This run uses the IHP SG13G2 PDK with a modified .lib file. The gates' delay, capacitance and power values were changed, so the results differ from those of the original IHP SG13G2. The other PDK files (.lef, .gds, wire RC) are unchanged.

**src/rtl/spi_slave_param.sv**
```systemverilog
// Parametrised SPI slave: MOSI frames to command words, RAM read data on MISO.
// Define SPI_SLAVE_ERR_EN to enable frame_err reporting and rd_armed gating.
module spi_slave_param #(
  parameter int DATA_W     = 8,
  parameter int TX_TIMEOUT = 16
) (
  input  logic              clk,
  input  logic              rst,
  input  logic              SS_n,
  input  logic              MOSI,
  output logic              MISO,
  output logic [DATA_W+1:0] rx_data,
  output logic              rx_valid,
  input  logic [DATA_W-1:0] tx_data,
  input  logic              tx_valid,
  output logic              frame_err
);

`ifdef SPI_SLAVE_ERR_EN
  localparam bit ERR_EN = 1'b1;
`else
  localparam bit ERR_EN = 1'b0;
`endif

  localparam int W  = DATA_W + 2;
  localparam int CW = $clog2(W + 1);
  localparam int TW = $clog2(TX_TIMEOUT + 1);
  localparam int BW = $clog2(DATA_W + 1);

  localparam logic [CW-1:0] LP_LAST  = CW'(W - 1);
  localparam logic [TW-1:0] LP_TLAST = TW'(TX_TIMEOUT - 1);
  localparam logic [BW-1:0] LP_BTOP  = BW'(DATA_W - 1);

  typedef enum logic [2:0] {
    S_IDLE,
    S_RECV,
    S_WAIT_TX,
    S_SEND,
    S_DONE
  } state_t;

  state_t            r_state;
  logic [W-2:0]      r_shift;
  logic [CW-1:0]     r_cnt;
  logic [TW-1:0]     r_wait;
  logic [BW-1:0]     r_bit;
  logic [DATA_W-1:0] r_tx;
  logic              r_armed;
  logic              r_miso;
  logic [W-1:0]      r_rx_data;
  logic              r_rx_valid;
  logic              r_err;

  logic [W-1:0] w_next;
  logic [1:0]   w_cmd;
  logic         w_reject;

  assign w_next   = {r_shift, MOSI};
  assign w_cmd    = w_next[W-1:W-2];
  // A read-data frame with no preceding read-address is refused
  assign w_reject = ERR_EN && (w_cmd == 2'b11) && !r_armed;

  always_ff @(posedge clk or posedge rst) begin
    if (rst) begin
      r_state    <= S_IDLE;
      r_shift    <= '0;
      r_cnt      <= '0;
      r_wait     <= '0;
      r_bit      <= '0;
      r_tx       <= '0;
      r_armed    <= 1'b0;
      r_miso     <= 1'b0;
      r_rx_data  <= '0;
      r_rx_valid <= 1'b0;
      r_err      <= 1'b0;
    end else begin
      r_rx_valid <= 1'b0;
      r_err      <= 1'b0;
      if (SS_n) begin
        r_state <= S_IDLE;
        r_cnt   <= '0;
        r_miso  <= 1'b0;
        // RECV always holds a partial frame (1..W-1 bits)
        if (ERR_EN && r_state == S_RECV) r_err <= 1'b1;
      end else begin
        unique case (r_state)
          S_IDLE: begin
            r_miso  <= 1'b0;
            r_shift <= {{(W-2){1'b0}}, MOSI};
            r_cnt   <= CW'(1);
            r_state <= S_RECV;
          end
          S_RECV: begin
            r_shift <= w_next[W-2:0];
            r_cnt   <= r_cnt + 1'b1;
            if (r_cnt == LP_LAST) begin
              r_wait <= '0;
              if (w_reject) begin
                r_err   <= 1'b1;
                r_state <= S_DONE;
              end else begin
                r_rx_data  <= w_next;
                r_rx_valid <= 1'b1;
                if (w_cmd == 2'b10) r_armed <= 1'b1;
                if (w_cmd == 2'b11) r_armed <= 1'b0;
                r_state <= (w_cmd == 2'b11) ? S_WAIT_TX : S_DONE;
              end
            end
          end
          S_WAIT_TX: begin
            if (tx_valid) begin
              r_tx    <= tx_data;
              r_miso  <= tx_data[DATA_W-1];
              r_bit   <= LP_BTOP;
              r_state <= S_SEND;
            end else if (r_wait == LP_TLAST) begin
              r_err   <= ERR_EN;
              r_state <= S_DONE;
            end else begin
              r_wait <= r_wait + 1'b1;
            end
          end
          S_SEND: begin
            if (r_bit == '0) begin
              r_miso  <= 1'b0;
              r_state <= S_DONE;
            end else begin
              r_miso <= r_tx[DATA_W-2];
              r_tx   <= {r_tx[DATA_W-2:0], 1'b0};
              r_bit  <= r_bit - 1'b1;
            end
          end
          S_DONE: r_miso <= 1'b0;
          default: r_state <= S_IDLE;
        endcase
      end
    end
  end

  assign MISO      = r_miso;
  assign rx_data   = r_rx_data;
  assign rx_valid  = r_rx_valid;
  assign frame_err = r_err;

endmodule

```
**config.mk**
```make
export PLATFORM = ihp-sg13g2
export DESIGN_NAME = spi_slave_param
export DESIGN_NICKNAME = d
export VERILOG_FILES = /design/src/rtl/spi_slave_param.sv
export SDC_FILE = /design/constraint.sdc
export NUM_CORES = 1
export LEC_CHECK = 0
export BUFFER_PORTS_ARGS = -buffer_cell sg13g2_buf_2
export CORE_MARGIN = 35
export CORE_UTILIZATION = 30
export DETAILED_ROUTE_END_ITERATION = 8
export LIB_FILES = /design/modified/sg13g2_stdcell_typ_1p20V_25C.lib
export PLACE_DENSITY_LB_ADDON = 0.05
export SLEW_MARGIN = 20
export SYNTH_ARGS = -nofsm -noshare
export SYNTH_HDL_FRONTEND = slang
export SYNTH_SLANG_ARGS = --single-unit
```
**constraint.sdc**
```tcl
create_clock -name clk -period 1.1 [get_ports clk]
set_input_delay 0.11 -clock clk [delete_from_list [all_inputs] [get_ports clk]]
set_output_delay 0.11 -clock clk [all_outputs]
set_load 0.01 [all_outputs]
```
**ihp-sg13g2_excerpts/config.mk**
```make
# Some lines of ihp-sg13g2/config.mk
# A value set with ?= is a default, which the design's own settings replace.
export DONT_USE_CELLS += \
sg13g2_lgcp_1 \
sg13g2_sighold \
sg13g2_slgcp_1 \
sg13g2_dfrbp_2
export IO_PLACER_V ?= Metal2
export IO_PLACER_H ?= Metal3
export MIN_ROUTING_LAYER    ?= Metal2
export MAX_ROUTING_LAYER    ?= Metal5
```
**ihp-sg13g2_excerpts/tech.lef**
```lef
# Some lines of ihp-sg13g2/lef/sg13g2_tech.lef
LAYER Metal2
  TYPE ROUTING ;
  DIRECTION VERTICAL ;
  PITCH 0.48 ;
  WIDTH 0.20 ;
END Metal2
LAYER Metal3
  TYPE ROUTING ;
  DIRECTION HORIZONTAL ;
  PITCH 0.42 ;
  WIDTH 0.20 ;
END Metal3
LAYER Metal4
  TYPE ROUTING ;
  DIRECTION VERTICAL ;
  PITCH 0.48 ;
  WIDTH 0.20 ;
END Metal4
LAYER Metal5
  TYPE ROUTING ;
  DIRECTION HORIZONTAL ;
  PITCH 0.42 ;
  WIDTH 0.20 ;
END Metal5
# Some lines of ihp-sg13g2/lef/sg13g2_stdcell.lef
SITE CoreSite
  CLASS CORE ;
  SIZE 0.48 BY 3.78 ;
END CoreSite
```
**ihp-sg13g2_excerpts/setRC.tcl**
```tcl
# Some lines of ihp-sg13g2/setRC.tcl
# kohm/um and pF/um, for estimates until the routed wires are extracted.
set_layer_rc -layer Metal2 -resistance 2.53519E-03 -capacitance 1.69121E-04
set_layer_rc -layer Metal3 -resistance 1.54329E-03 -capacitance 1.82832E-04
set_layer_rc -layer Metal4 -resistance 6.31424E-04 -capacitance 1.66454E-04
set_layer_rc -layer Metal5 -resistance 6.84051E-04 -capacitance 8.57431E-05
set_wire_rc -signal -resistance 2.07259E-03 -capacitance 1.73072E-04
set_wire_rc -clock -resistance 2.48603E-03 -capacitance 1.44812E-04
```
**ihp-sg13g2_excerpts/modified/cells.lib**
```liberty
/* modified .lib: these are not the original PDK's values */
/* An excerpt, not the whole library; the values are the modified ones that the flow read. Cells:
   for some kinds of gate, the type with the most total area after synthesis of run 1. Some cells of
   the worst setup path after synthesis of run 1 are included. Delay tables are given for some arcs
   of that path, cut to the rows and columns near its slews and loads. Of an arc's conditions, only
   those that set its delay on the path are kept. The other tables are samples, cut to their first
   index points. Everything else is left out. */
/* /design/modified/sg13g2_stdcell_typ_1p20V_25C.lib (modified) */
library (sg13g2_stdcell_typ_1p20V_25C) {
  delay_model : table_lookup;
  capacitive_load_unit (1,pf);
  leakage_power_unit : "1pW";
  time_unit : "1ns";
  voltage_unit : "1V";
  input_threshold_pct_fall : 50;
  input_threshold_pct_rise : 50;
  nom_voltage : 1.2;
  output_threshold_pct_fall : 50;
  output_threshold_pct_rise : 50;
  slew_lower_threshold_pct_fall : 20;
  slew_lower_threshold_pct_rise : 20;
  slew_upper_threshold_pct_fall : 80;
  slew_upper_threshold_pct_rise : 80;
  power_lut_template (POWER_7x7ds1) {
    variable_1 : input_transition_time;
    variable_2 : total_output_net_capacitance;
  }
  lu_table_template (TIMING_DELAY_7x7ds1) {
    variable_1 : input_net_transition;
    variable_2 : total_output_net_capacitance;
  }
  power_lut_template (passive_POWER_7x1ds1) {
    variable_1 : input_transition_time;
  }
  cell (sg13g2_a21oi_1) {
    area : 9.072;
    cell_leakage_power : 76.6996;
    pin (Y) {
      direction : "output";
      function : "!((A1*A2)+B1)";
      max_capacitance : 0.3;
    }
    pin (A1) {
      direction : "input";
      capacitance : 0.00226044;
      rise_capacitance : 0.00223944;
      fall_capacitance : 0.00228144;
    }
    pin (A2) {
      direction : "input";
      capacitance : 0.00228712;
      rise_capacitance : 0.00232187;
      fall_capacitance : 0.00225237;
    }
    pin (B1) {
      direction : "input";
      capacitance : 0.00215872;
      rise_capacitance : 0.0022116;
      fall_capacitance : 0.00210584;
    }
  }
  cell (sg13g2_a21oi_2) {
    area : 14.5152;
    pin (Y) {
      direction : "output";
      function : "!((A1*A2)+B1)";
      max_capacitance : 0.6;
      timing () {
        related_pin : "B1";
        timing_sense : negative_unate;
        timing_type : combinational;
        when : "(A1 * !A2)";
        cell_rise (TIMING_DELAY_7x7ds1) {
          index_1 ("0.0186, 0.0966");
          index_2 ("0.001, 0.0468");
          values ( \
            "0.0345713, 0.15239", \
            "0.0568067, 0.182693" \
          );
        }
      }
    }
    pin (A1) {
      direction : "input";
      capacitance : 0.00435978;
      rise_capacitance : 0.00431858;
      fall_capacitance : 0.00440097;
    }
    pin (A2) {
      direction : "input";
      capacitance : 0.00456021;
      rise_capacitance : 0.00462852;
      fall_capacitance : 0.0044919;
    }
    pin (B1) {
      direction : "input";
      capacitance : 0.00423008;
      rise_capacitance : 0.00433624;
      fall_capacitance : 0.00412392;
    }
  }
  cell (sg13g2_and2_1) {
    area : 9.072;
    cell_leakage_power : 107.336;
    pin (X) {
      direction : "output";
      function : "(A*B)";
      max_capacitance : 0.3;
      timing () {
        related_pin : "A";
        timing_sense : positive_unate;
        timing_type : combinational;
        cell_rise (TIMING_DELAY_7x7ds1) {
          index_1 ("0.0186, 0.0966");
          index_2 ("0.001, 0.0234, 0.039");
          values ( \
            "0.0742532, 0.151292, 0.200239", \
            "0.110306, 0.188434, 0.237297" \
          );
        }
      }
    }
    pin (A) {
      direction : "input";
      capacitance : 0.00175437;
      rise_capacitance : 0.00175562;
      fall_capacitance : 0.00175311;
    }
    pin (B) {
      direction : "input";
      capacitance : 0.00174992;
      rise_capacitance : 0.00178675;
      fall_capacitance : 0.00171309;
    }
  }
  cell (sg13g2_buf_8) {
    area : 23.5872;
    cell_leakage_power : 374.053;
    pin (X) {
      direction : "output";
      function : "A";
      max_capacitance : 2.4;
      timing () {
        related_pin : "A";
        timing_sense : positive_unate;
        timing_type : combinational;
        cell_fall (TIMING_DELAY_7x7ds1) {
          index_1 ("0.0186, 0.0966");
          index_2 ("0.001, 0.1872, 0.312");
          values ( \
            "0.051063, 0.104153, 0.133085", \
            "0.0811604, 0.13523, 0.16421" \
          );
        }
      }
    }
    pin (A) {
      direction : "input";
      capacitance : 0.00813749;
      rise_capacitance : 0.00827341;
      fall_capacitance : 0.00800158;
    }
  }
  cell (sg13g2_dfrbpq_1) {
    area : 48.9888;
    cell_leakage_power : 510.516;
    pin (Q) {
      direction : "output";
      function : "IQ";
      max_capacitance : 0.3;
      timing () {
        related_pin : "CLK";
        timing_sense : non_unate;
        timing_type : rising_edge;
        cell_fall (TIMING_DELAY_7x7ds1) {
          index_1 ("0.0186, 0.0966, 0.174");
          index_2 ("0.001, 0.0234");
          values ( \
            "0.186685, 0.253033", \
            "0.232192, 0.298692", \
            "0.262784, 0.329249" \
          );
        }
      }
    }
    pin (CLK) {
      direction : "input";
      capacitance : 0.00227114;
      rise_capacitance : 0.00243487;
      fall_capacitance : 0.00208012;
      internal_power () {
        rise_power (passive_POWER_7x1ds1) {
          index_1 ("0.0186, 0.0966, 0.174");
          values ( \
            "0.0140294, 0.0135388, 0.0135724" \
          );
        }
      }
    }
    pin (D) {
      direction : "input";
      capacitance : 0.00116409;
      rise_capacitance : 0.00115581;
      fall_capacitance : 0.00117237;
    }
    pin (RESET_B) {
      direction : "input";
      capacitance : 0.00417106;
      rise_capacitance : 0.0041792;
      fall_capacitance : 0.00416427;
    }
    ff (IQ,IQN) {
      clear : "RESET_B'";
      clocked_on : "CLK";
      next_state : "D";
    }
  }
  cell (sg13g2_inv_1) {
    area : 5.4432;
    cell_leakage_power : 44.1022;
    pin (Y) {
      direction : "output";
      function : "!(A)";
      max_capacitance : 0.3;
      timing () {
        related_pin : "A";
        timing_sense : negative_unate;
        timing_type : combinational;
        cell_rise (TIMING_DELAY_7x7ds1) {
          index_1 ("0.0186, 0.0966, 0.174");
          index_2 ("0.001, 0.0234");
          values ( \
            "0.0234438, 0.0967825", \
            "0.0454101, 0.145212", \
            "0.0563836, 0.183574" \
          );
        }
      }
    }
    pin (A) {
      direction : "input";
      capacitance : 0.00283878;
      rise_capacitance : 0.00289001;
      fall_capacitance : 0.00278755;
    }
  }
  cell (sg13g2_mux2_1) {
    area : 18.144;
    cell_leakage_power : 241.412;
    pin (X) {
      direction : "output";
      function : "(!S*A0)+(S*A1)";
      max_capacitance : 0.3;
      timing () {
        related_pin : "S";
        timing_sense : negative_unate;
        timing_type : combinational;
        when : "(A0 * !A1)";
        cell_fall (TIMING_DELAY_7x7ds1) {
          index_1 ("0.0186, 0.0966, 0.174, 0.3294");
          index_2 ("0.001, 0.0234");
          values ( \
            "0.110886, 0.163747", \
            "0.137594, 0.190398", \
            "0.154613, 0.207322", \
            "0.179026, 0.23181" \
          );
        }
      }
      internal_power () {
        related_pin : "S";
        rise_power (POWER_7x7ds1) {
          index_1 ("0.0186, 0.0966");
          index_2 ("0.001, 0.0234");
          values ( \
            "0.0123444, 0.012862", \
            "0.0122202, 0.0127116" \
          );
        }
      }
    }
    pin (A0) {
      direction : "input";
      capacitance : 0.00205761;
      rise_capacitance : 0.00208903;
      fall_capacitance : 0.00202618;
    }
    pin (A1) {
      direction : "input";
      capacitance : 0.00213461;
      rise_capacitance : 0.00216591;
      fall_capacitance : 0.00210332;
    }
    pin (S) {
      direction : "input";
      capacitance : 0.00373723;
      rise_capacitance : 0.00377148;
      fall_capacitance : 0.00370298;
    }
  }
  cell (sg13g2_nand2_1) {
    area : 7.2576;
    cell_leakage_power : 40.6228;
    pin (Y) {
      direction : "output";
      function : "!(A*B)";
      max_capacitance : 0.3;
    }
    pin (A) {
      direction : "input";
      capacitance : 0.00210673;
      rise_capacitance : 0.00213718;
      fall_capacitance : 0.00207628;
    }
    pin (B) {
      direction : "input";
      capacitance : 0.00217403;
      rise_capacitance : 0.0022601;
      fall_capacitance : 0.00208795;
    }
  }
  cell (sg13g2_nand2b_2) {
    area : 14.5152;
    pin (Y) {
      direction : "output";
      function : "!(!A_N*B)";
      max_capacitance : 0.6;
      timing () {
        related_pin : "A_N";
        timing_sense : positive_unate;
        timing_type : combinational;
        cell_fall (TIMING_DELAY_7x7ds1) {
          index_1 ("0.0186, 0.0966, 0.174");
          index_2 ("0.001, 0.0468");
          values ( \
            "0.0656866, 0.146822", \
            "0.0954619, 0.176772", \
            "0.11586, 0.198171" \
          );
        }
      }
    }
    pin (A_N) {
      direction : "input";
      capacitance : 0.00160577;
      rise_capacitance : 0.00162943;
      fall_capacitance : 0.00158211;
    }
    pin (B) {
      direction : "input";
      capacitance : 0.00409943;
      rise_capacitance : 0.00416712;
      fall_capacitance : 0.00403175;
    }
  }
  cell (sg13g2_nor2_1) {
    area : 7.2576;
    cell_leakage_power : 71.3142;
    pin (Y) {
      direction : "output";
      function : "!(A+B)";
      max_capacitance : 0.3;
      timing () {
        related_pin : "A";
        timing_sense : negative_unate;
        timing_type : combinational;
        cell_rise (TIMING_DELAY_7x7ds1) {
          index_1 ("0.0186, 0.0966");
          index_2 ("0.001, 0.0234, 0.039");
          values ( \
            "0.049079, 0.202313, 0.307354", \
            "0.0767644, 0.238727, 0.344122" \
          );
        }
      }
    }
    pin (A) {
      direction : "input";
      capacitance : 0.00261498;
      rise_capacitance : 0.00259047;
      fall_capacitance : 0.00263949;
    }
    pin (B) {
      direction : "input";
      capacitance : 0.00251039;
      rise_capacitance : 0.00257378;
      fall_capacitance : 0.00244699;
    }
  }
  cell (sg13g2_o21ai_1) {
    area : 9.072;
    cell_leakage_power : 89.9144;
    pin (Y) {
      direction : "output";
      function : "!((A1+A2)*B1)";
      max_capacitance : 0.3;
      timing () {
        related_pin : "A1";
        timing_sense : negative_unate;
        timing_type : combinational;
        cell_rise (TIMING_DELAY_7x7ds1) {
          index_1 ("0.0186, 0.0966, 0.174");
          index_2 ("0.001, 0.0234");
          values ( \
            "0.0855571, 0.286243", \
            "0.122046, 0.327721", \
            "0.145772, 0.363219" \
          );
        }
      }
      internal_power () {
        related_pin : "B1";
        rise_power (POWER_7x7ds1) {
          index_1 ("0.0186, 0.0966");
          index_2 ("0.001, 0.0234");
          values ( \
            "0.00169162, 0.0022046", \
            "0.00153842, 0.00196884" \
          );
        }
      }
    }
    pin (A1) {
      direction : "input";
      capacitance : 0.00246123;
      rise_capacitance : 0.00252885;
      fall_capacitance : 0.00239361;
    }
    pin (A2) {
      direction : "input";
      capacitance : 0.00243864;
      rise_capacitance : 0.0025751;
      fall_capacitance : 0.00230217;
    }
    pin (B1) {
      direction : "input";
      capacitance : 0.00234303;
      rise_capacitance : 0.00240872;
      fall_capacitance : 0.00227734;
    }
  }
  cell (sg13g2_or3_1) {
    area : 12.7008;
    cell_leakage_power : 70.7153;
    pin (X) {
      direction : "output";
      function : "(A+B+C)";
      max_capacitance : 0.3;
      timing () {
        related_pin : "B";
        timing_sense : positive_unate;
        timing_type : combinational;
        cell_fall (TIMING_DELAY_7x7ds1) {
          index_1 ("0.0186, 0.0966");
          index_2 ("0.001, 0.0234, 0.039");
          values ( \
            "0.0973613, 0.154351, 0.183109", \
            "0.118767, 0.175961, 0.205028" \
          );
        }
      }
    }
    pin (A) {
      direction : "input";
      capacitance : 0.00241263;
      rise_capacitance : 0.00242247;
      fall_capacitance : 0.0024028;
    }
    pin (B) {
      direction : "input";
      capacitance : 0.0023507;
      rise_capacitance : 0.00238487;
      fall_capacitance : 0.00231652;
    }
    pin (C) {
      direction : "input";
      capacitance : 0.00223486;
      rise_capacitance : 0.00232443;
      fall_capacitance : 0.00214531;
    }
  }
  cell (sg13g2_tielo) {
    area : 7.2576;
    cell_leakage_power : 31.2379;
    pin (L_LO) {
      direction : "output";
      function : "0";
    }
  }
}
```
The following results are with the modified .lib, not the original.
### The excerpt's cells in the synthesized netlist of run 1

Instances and area:

| cell | count | area (um^2) |
|---|---|---|
| dfrbpq_1 | 44 | 2155.5 |
| mux2_1 | 24 | 435.5 |
| o21ai_1 | 18 | 163.3 |
| nand2_1 | 21 | 152.4 |
| nor2_1 | 17 | 123.4 |
| a21oi_1 | 13 | 117.9 |
| buf_8 | 3 | 70.8 |
| inv_1 | 12 | 65.3 |
| or3_1 | 3 | 38.1 |
| and2_1 | 4 | 36.3 |
| a21oi_2 | 1 | 14.5 |
| nand2b_2 | 1 | 14.5 |
| tielo | 1 | 7.3 |
| types not in the excerpt (20) | 60 | 660.3 |
| total | 222 | 4055.0 |

### Slew, load and delay along the worst setup path after synthesis of run 1

No wires, ideal clock.

| start of the path | value |
|---|---|
| path kind | reg2reg |
| clock arrival at the launching flip-flop | 0.0000 ns |

Arcs:

| cell | timing arc | edges | input transition (ns) | load capacitance (pF) | cell delay (ns) |
|---|---|---|---|---|---|
| dfrbpq_1 | CLK->Q | rise->fall | 0.0000 | 0.0154 | 0.2185 |
| buf_8 | A->X | fall->fall | 0.0675 | 0.0232 | 0.0764 |
| nand2b_2 | A_N->Y | fall->fall | 0.0210 | 0.0123 | 0.0866 |
| or3_1 | B->X | fall->fall | 0.0503 | 0.0108 | 0.1309 |
| a21oi_2 | B1->Y | fall->rise | 0.0438 | 0.0275 | 0.1114 |
| mux2_1 | S->X | rise->fall | 0.1206 | 0.0012 | 0.1433 |

| at the end point | value |
|---|---|
| data arrival time | 0.7671 ns |
| data required time | 0.9557 ns |
| slack | 0.1886 ns |

The following results are with the modified .lib, not the original.
==> out/results.ini, run 1 <==
[floorplan]
ios=26
nWellTaps=0
fp-row-count=30
die-area_um2=34700
start_util_pct=30.8
coreArea_um2=13200
die_x_um=186
die_y_um=186

[power]
ir_drop_v=0.0142
p_seq_share_pct=65.9
finalPower_w=0.00546
p_clk_share_pct=15.3
combPwrFrac_pct=18.8
power_switching_share_pct=17.6
internal_power_w=0.00450
p_per_area_nw_per_um2=1200
power_switching_w=0.000961
power.leakage_nw=314

[detailed_routing]
routed-wl-metal4_um=70
drt-metal2-wl_um=4080
drc_errors=0
ant_nets=0
vias=1677
wl_metal3_um=3440
first_iter_violations=45
wl_um=7590
vias_per_cell=6.01
wl_per_cell_um=27.2
drt_pass1_iterations=4

[final_layout]
area_growth_pct=12.3
drive_gt1_share_pct=19.4
antenna_cells=0
layout.nets=290

[yosys]
yosysSeqAreaShare_pct=53.2
synth_mux_area_share_pct=10.7
syn_nets=235
synth-simple-area-share_pct=19.3
synth_warnings=1
synth_compound_gate_area_share_pct=11.3
ys_dominant_reg_cell=dfrbpq_1
ys_top_cells_by_area=dfrbpq_1 (53%), mux2_1 (11%), o21ai_1 (4.0%)
synth_comb_area_leader=simple AND/OR/NAND/NOR gates
synth_top_area_cell=dfrbpq_1
synthDistinctLibCells=33
syn_avg_cell_area_um2=18.3
syn-instance-count=222
synth_top_area_share_pct=53.2
ys_seq_elements=44
synth_xor_area_share_pct=0
syn_area_um2=4060

[timing]
period_needed_ns=1.01
hold_violations=0
finalSetupViolations=0
fmax_mhz=991
setup_slack_ns=0.0909
fin_worst_skew_ns=0.00774
slew_viol_final=0
tightest_slew_ns=0.205
rsz0062_at_grt=no
drv_fanout=0
slew_headroom_pct=91.8
hold_slack_ns=0.101
finalCritPeriodShare_pct=91.7
setup_tns_ns=0

[clocking]
path_clk_slew_ns=0.04
cts_hold_buf=0
htreeDepth=3
cts_tree=built
clock-sinks=44
cts-buffers-inserted=9
root_buffer=buf_4
worstSkewPairLatency_ns=0.18
cts_buffer_depth=2

[critical_path]
start_kind=flop
critPathCaptureType=flop
cp_max_fo=7
critPathRequiredTime_ns=1.13
path_class=flop to flop
cp.arrival_ns=1.04

[grt]
grt_pass1_vias=1840
antenna_found_initial=0
grt_max_degree=9
globalRouteTotalUtil_pct=3.14
grt_pass1_wl_um=12100
overflow=0

[placed_design]
place_ws_ns=0.0259
gp_congestion=0.490
io_buffers=24
hpwlAfterDp_um=5850

[worst_hold_path]
min_path_type=input pin to flop

[flow_run]
max-cap-violations=0

[outcome]
status=complete, no violations

==> layer usage <==
| layer | part of all wire, % | up-vias | track usage (%) |
|---|---|---|---|
| Metal4 | 0.92 | 0 | 0 |
| Metal5 | 0 | - | 0 |
| Metal2 | 54 | 740 | 7.97 |
| Metal3 | 45 | 15 | 4.92 |
| Metal1 | - | 922 | - |
==> Yosys cell counts, types with 4 or more instances <==
master     n
a21o_1     4
a21oi_1   13
a221oi_1   4
a22oi_1    5
and2_1     4
buf_1      4
dfrbpq_1  44
inv_1     12
mux2_1    24
nand2_1   21
nand3_1    6
nand3b_1   5
nor2_1    17
nor3_1     7
o21ai_1   18
==> metrics by stage <==
step                      cell area (um2)  std cells  util (%)
after floorplan                      4060        222         -
after CTS                            4510        276      34.2
after global routing                 4550        279      34.6
after detailed placement             4340        263      33.0
after global placement               4340        263      33.0
final                                4550        279      34.6
==> power groups by stage <==
stage	clock network, W	registers (W)	logic (W)
floorplan	0	0.00358	0.000829
CTS	0.000865	0.00360	0.00102
global placement	0	0.00363	0.00103
finish	0.000837	0.00360	0.00103
detailed placement	0	0.00363	0.00101
global route	0.000923	0.00364	0.00114
==> layout by cell type (no fill, tap or decap), types with 3 or more instances in the layout <==
cell	n
a21oi_1	13
nor2b_1	3
and2_1	4
nand3b_1	5
a22oi_1	5
a221oi_1	4
buf_2	33
or2_2	3
nor3_1	7
nor2_1	17
dfrbpq_1	43
o21ai_1	18
buf_1	25
or3_1	3
a21o_1	4
buf_4	9
inv_1	11
mux2_1	24
nand2_1	21
nand3_1	6
nand2b_1	3
==> critical path: stages, from the launching register on <==
cell and delay [ns]:
dfrbpq_1 0.28, nand3_1 0.12, nor3_1 0.20, o21ai_1 0.18, a21oi_1 0.08
==> flip-flops by register name (all words and copies together) (netlist names) <==
| name | cells |
|---|---|
| rx_data | 10 |
| r_shift | 9 |
| r_tx | 7 |
| r_wait | 5 |
| r_bit | 4 |
| r_cnt | 4 |
| r_state | 3 |
| MISO | 1 |
| rx_valid | 1 |
==> logic make-up after synthesis <==
| family | count (synthesis) |
|---|---|
| other cells | 1 |
| flops | 44 |
| simple gates | 84 |
| compound gates | 45 |
| mux | 24 |
| buf+inv | 24 |
==> area by class of cell <==
| type | instances | area, um2 |
|---|---|---|
| inverter | 13 | 74.4 |
| multi-input combinational | 153 | 1680 |
| clock buffer | 13 | 167 |
| fill | 873 | 8620 |
| timing repair buffer | 55 | 468 |
| sequential | 44 | 2160 |
| tie | 1 | 7.26 |
==> repair_timing <==
item / in CTS / in global routing
setup buffers: 0 / 3
hold endpoints to repair: 0 / 0
gates resized for setup: 0 / 1
setup endpoints to repair: 0 / 12
==> final timing paths <==
kind / start / cells after the start / to / slack [ns]
worst max-delay path: r_wait[0] / 4 / r_wait[4] / 0.09
worst min-delay path: MOSI / 2 / r_shift[0] / 0.10
max in group asynchronous: rst / 4 / r_shift[0] / 0.60
worst max register to register: r_wait[0] / 4 / r_wait[4] / 0.09
worst min register to register: r_tx[1] / 1 / r_tx[1] / 0.33
min in group asynchronous: rst / 2 / rx_valid / 0.21
No activity file was read; power rests on OpenSTA's default activity.
==> inputs of run 2 (changes only) <==
--- a/config.mk
+++ b/config.mk
@@ -10,6 +10,7 @@
 export CORE_UTILIZATION = 30
 export DETAILED_ROUTE_END_ITERATION = 8
 export LIB_FILES = /design/modified/sg13g2_stdcell_typ_1p20V_25C.lib
+export MAX_ROUTING_LAYER = Metal4
 export PLACE_DENSITY_LB_ADDON = 0.05
 export SLEW_MARGIN = 20
 export SYNTH_ARGS = -nofsm -noshare
The following results are with the modified .lib, not the original.
==> out/results.ini, run 2 (same netlist as run 1, synthesis figures left out) <==
[worst_hold_path]
worstHoldPathCells=2  ; unchanged
min_path_type=input pin to flop
worstHoldStart=MOSI

[floorplan]
die-area_um2=34700  ; unchanged
nWellTaps=0  ; unchanged
ios=26  ; unchanged
fp-row-count=30  ; unchanged
coreArea_um2=13200  ; unchanged
die_x_um=186  ; unchanged
die_y_um=186  ; unchanged
start_util_pct=30.8  ; unchanged

[final_layout]
drive_gt1_share_pct=19.7  ; +0.36 points
antenna_cells=0  ; unchanged
layout_commonest_cell=dfrbpq_1
layout.nets=290  ; unchanged
area_growth_pct=12.4
largest_reg_flops=10  ; unchanged
final_cell_mix=dfrbpq_1 (43), buf_2 (33), buf_1 (25)

[power]
power.leakage_nw=314  ; about the same
ir_drop_v=0.0142  ; about the same
p_per_area_nw_per_um2=1200  ; -0.16%

[clocking]
cts_buffer_depth=2  ; unchanged
cts_tree=built
root_buffer=buf_4
cts-buffers-inserted=9  ; unchanged
path_clk_slew_ns=0.04  ; about the same
htreeDepth=3  ; unchanged
worstSkewPairLatency_ns=0.18  ; about the same
clock-sinks=44  ; unchanged

[timing]
fmax_mhz=995  ; +0.44%
tightest_slew_ns=0.187  ; -0.0181 ns
setup_tns_ns=0  ; unchanged
finalCritPeriodShare_pct=91.3  ; -0.40 points
slew_viol_final=0  ; unchanged
finalSetupViolations=0  ; unchanged
setup_slack_ns=0.0953  ; +0.00443 ns
hold_slack_ns=0.101  ; -0.000248 ns
rsz0062_at_grt=no
drv_fanout=0  ; unchanged
fin_worst_skew_ns=0.00618  ; -0.00156 ns
hold_violations=0  ; unchanged
period_needed_ns=1.00  ; -0.00443 ns
slew_headroom_pct=92.5  ; +0.72 points

[detailed_routing]
vias=1697  ; +1.2%
drc_errors=0  ; unchanged
wl_per_cell_um=27.2  ; about the same
ant_nets=0  ; unchanged
wl_um=7590  ; about the same
first_iter_violations=49  ; +8.9%
vias_per_cell=6.08  ; +1.2%
drt_pass1_iterations=4  ; unchanged

[critical_path]
r2r_cells=4  ; unchanged
slowest_delay_ns=0.28  ; about the same
cp_cell_sequence=and3_1 -> nand3_1 -> a221oi_1 -> a21o_1
cp_slowest_cell=dfrbpq_1
start_kind=flop
reg2reg_from=r_wait[0]
cp.arrival_ns=1.05  ; about the same
critPathCaptureType=flop
path_class=flop to flop
critPathRequiredTime_ns=1.15  ; +0.02 ns
crit_path_start=r_wait[0]
cp_max_fo=7  ; unchanged

[grt]
grt_pass1_vias=1852  ; +0.65%
grt_max_degree=9  ; unchanged
globalRouteTotalUtil_pct=4.35  ; +1.2 points
overflow=0  ; unchanged
antenna_found_initial=0  ; unchanged
grt_pass1_wl_um=12200  ; +0.18%

[flow_run]
max-cap-violations=0  ; unchanged

[placed_design]
io_buffers=24  ; unchanged
hpwlAfterDp_um=5850  ; unchanged
place_ws_ns=0.0259  ; unchanged
gp_congestion=0.603  ; +23%

[outcome]
status=complete, no violations

-- run 2: cell types whose count changed in the layout (fill, tap and decap cells not counted) --
cell	previous run	this run
nor3_1	7	6
nor3_2	0	1
-- run 2: report_power, final --
group          total, W  internal (W)  switching (W)
Combinational   0.00103      0.000588       0.000440
Clock          0.000835      0.000489       0.000346
Sequential      0.00360       0.00343       0.000175
Total           0.00546       0.00450       0.000960
-- run 2: timing repair --
item / in CTS / in global routing
setup buffers: 0 / 3
setup endpoints to repair: 0 / 13
resized for setup: 0 / 2
hold buffers: 0 / 0
-- run 2: routing by layer --
layer,vias to the layer above,global-route usage [%],wire length (um)
Metal5,-,-,0
Metal4,0,0,153
Metal3,33,4.93,3440
Metal2,742,7.95,4000
Metal1,922,-,-
-- run 2: worst max-delay path: cells and delay by family, from the launching register on --
kind | cells | cell delay (ns)
simple gates | 2 | 0.32
compound gates | 2 | 0.27
flops | 1 | 0.28
-- run 2: final timing paths --
check | endpoint | slack (ns)
setup / recovery | r_state[2] | 0.1
hold / removal | r_shift[0] | 0.10
setup reg to reg | r_state[2] | 0.1
hold reg to reg | r_tx[4] | 0.33
max in group asynchronous | r_shift[0] | 0.60
min in group asynchronous | rx_valid | 0.21
-- run 2: layout make-up --
| cell class | instances | area [um2] |
|---|---|---|
| repair buffers | 55 | 468 |
| fillers | 873 | 8610 |
| multi-input cells | 153 | 1690 |
| clock buffers | 13 | 167 |
| tie cells | 1 | 7.26 |
| flip-flops and latches | 44 | 2160 |
| inverters | 13 | 74.4 |
-- run 2: per-stage QoR --
stage / instance area, um2 / utilization, % / power [W] / instances
floorplan: 4060 / - / 0.00441 / 222
global placement: 4340 / 33.0 / 0.00466 / 263
detailed placement: 4340 / 33.0 / 0.00464 / 263
CTS: 4510 / 34.2 / 0.00549 / 276
global route: 4560 / 34.6 / 0.00571 / 279
finish: 4560 / 34.6 / 0.00546 / 279
==> inputs of run 3 (changes only) <==
--- a/config.mk
+++ b/config.mk
@@ -6,6 +6,7 @@
 export NUM_CORES = 1
 export LEC_CHECK = 0
 export BUFFER_PORTS_ARGS = -buffer_cell sg13g2_buf_2
+export CORE_ASPECT_RATIO = 1.1
 export CORE_MARGIN = 35
 export CORE_UTILIZATION = 30
 export DETAILED_ROUTE_END_ITERATION = 8
The following results are with the modified .lib, not the original.
==> out/results.ini, run 3 (same netlist as run 1, synthesis figures left out) <==
[outcome]
status=complete, no violations

[clocking]
cts_buffer_depth=2  ; unchanged
cts-buffers-inserted=9  ; unchanged
root_buffer=buf_4
worstSkewPairLatency_ns=0.18  ; about the same
clock-sinks=44  ; unchanged
path_clk_slew_ns=0.04  ; about the same
cts_hold_buf=0  ; unchanged
cts_tree=built
htreeDepth=3  ; unchanged

[detailed_routing]
wl_um=7590  ; about the same
wl_per_cell_um=27.3  ; +0.44%
first_iter_violations=75  ; +53%
drt_pass1_iterations=4  ; unchanged
ant_nets=0  ; unchanged
vias_per_cell=6.19  ; +1.7%
vias=1720  ; +1.4%
drc_errors=0  ; unchanged

[final_layout]
design_area_um2=4530  ; -0.68%
nFillCells=843  ; -3.4%
regArea_um2=2160  ; unchanged
instances_no_fill=278  ; -0.36%
antenna_cells=0  ; unchanged
area_growth_pct=11.7
layout_commonest_cell=dfrbpq_1
layout.nets=289  ; -0.34%
utilization_pct=35.0  ; +0.39 points
multi_input_area_um2=1680  ; -0.43%
drive_gt1_share_pct=19.1  ; -0.65 points
final_cell_mix=dfrbpq_1 (43), buf_2 (33), buf_1 (25)
largest_reg_flops=10  ; unchanged

[floorplan]
nWellTaps=0  ; unchanged
die_y_um=192  ; +3.0%
ios=26  ; unchanged
die_x_um=181  ; -2.9%
fp-row-count=31  ; +3.3%
coreArea_um2=12900  ; -1.8%
start_util_pct=31.3  ; +0.56 points
die-area_um2=34700  ; about the same

[timing]
finalSetupViolations=0  ; unchanged
fmax_mhz=1000  ; +0.55%
rsz0062_at_grt=no
hold_violations=0  ; unchanged
setup_tns_ns=0  ; unchanged
slew_viol_final=0  ; unchanged
fin_worst_skew_ns=0.00695  ; +0.000773 ns
tightest_slew_ns=0.254  ; +0.0665 ns
slew_headroom_pct=89.9  ; -2.7 points
drv_fanout=0  ; unchanged
finalCritPeriodShare_pct=90.8  ; -0.50 points
period_needed_ns=0.999  ; -0.00548 ns

[critical_path]
cp_max_fo=8  ; +1
critPathRequiredTime_ns=1.14  ; about the same
path_class=flop to flop
critPathCaptureType=flop
cp.arrival_ns=1.04  ; about the same
start_kind=flop

[power]
p_seq_share_pct=66.6  ; +0.7 points
ir_drop_v=0.0121  ; -14%
power_switching_w=0.000923  ; -3.9%
combPwrFrac_pct=18.2  ; -0.6 points
power.leakage_nw=308  ; -1.9%
p_clk_share_pct=15.1  ; -0.2 points
internal_power_w=0.00448  ; -0.46%
p_per_area_nw_per_um2=1190  ; -0.39%
finalPower_w=0.00541  ; -1.1%
power_switching_share_pct=17.1  ; -0.50 points

[grt]
antenna_found_initial=0  ; unchanged
grt_max_degree=9  ; unchanged
use_metal4_pct=0  ; unchanged
grt_use_metal3_pct=4.99  ; +0.058 points
globalRouteTotalUtil_pct=4.27  ; -0.076 points
grt_pass1_wl_um=12200  ; -0.12%
overflow=0  ; unchanged
metal2_usage_pct=7.62  ; -0.34 points
busiest_layer=Metal2
grt_pass1_vias=1863  ; +0.59%

[placed_design]
hpwlAfterDp_um=5920  ; +1.2%
placed_cell_area_um2=4350  ; +0.17%
gp_congestion=0.598  ; -0.91%
io_buffers=24  ; unchanged
dp.cells=264  ; +0.38%

[worst_hold_path]
min_path_type=input pin to flop

[flow_run]
max-cap-violations=0  ; unchanged

[run 3: worst paths after layout]
check / from / to / slack, ns / depth (start not counted)
worst max-delay path: r_state[1] / r_tx[6] / 0.10 / 4
worst min-delay path: tx_data[0] / r_tx[0] / 0.11 / 3
worst max register to register: r_state[1] / r_tx[6] / 0.10 / 4
worst min register to register: r_wait[3] / r_wait[3] / 0.33 / 2
max in group asynchronous: rst / rx_data[4] / 0.58 / 4
min in group asynchronous: rst / r_tx[3] / 0.20 / 2
[run 3: what timing repair did]
action / in CTS / in global routing
endpoints found under the setup margin: 0 / 12
gates resized for setup: 0 / 1
setup buffers: 0 / 1
[run 3: layout make-up]
type	instances	share of cell area, %
Clock buffer	13	3.69
Tie cell	1	0.160
Sequential cell	44	47.6
Multi-Input combinational cell	153	37.1
Timing Repair Buffer	54	9.82
Inverter	13	1.64
[run 3: layer usage]
layer | part of all wire, % | vias up | routed length [um]
Metal1 | - | 921 | -
Metal2 | 54 | 787 | 4120
Metal3 | 45 | 12 | 3410
Metal4 | 0.87 | 0 | 66
Metal5 | 0 | - | 0
[run 3: power groups by stage]
stage | Sequential (W) | Combinational [W] | Clock [W]
after floorplan | 0.00358 | 0.000829 | 0
after global placement | 0.00364 | 0.00100 | 0
after detailed placement | 0.00363 | 0.000993 | 0
after CTS | 0.00361 | 0.000993 | 0.000861
after global routing | 0.00364 | 0.00111 | 0.000917
final | 0.00360 | 0.000985 | 0.000819
[run 3: critical path, cell delays in order, from the launching register on]
cell	delay [ns]
dfrbpq_1	0.30
nand2b_2	0.08
or3_1	0.15
a21oi_2	0.16
mux2_1	0.16
[run 3: metrics by stage]
step           setup slack (ns)  hold slack (ns)
2_1_floorplan             0.189            0.221
3_5_place_dp             0.0668            0.291
3_3_place_gp             0.0359            0.292
5_1_grt                  0.0123           0.0867
4_1_cts                  0.0465           0.0946
6_report                  0.101            0.106
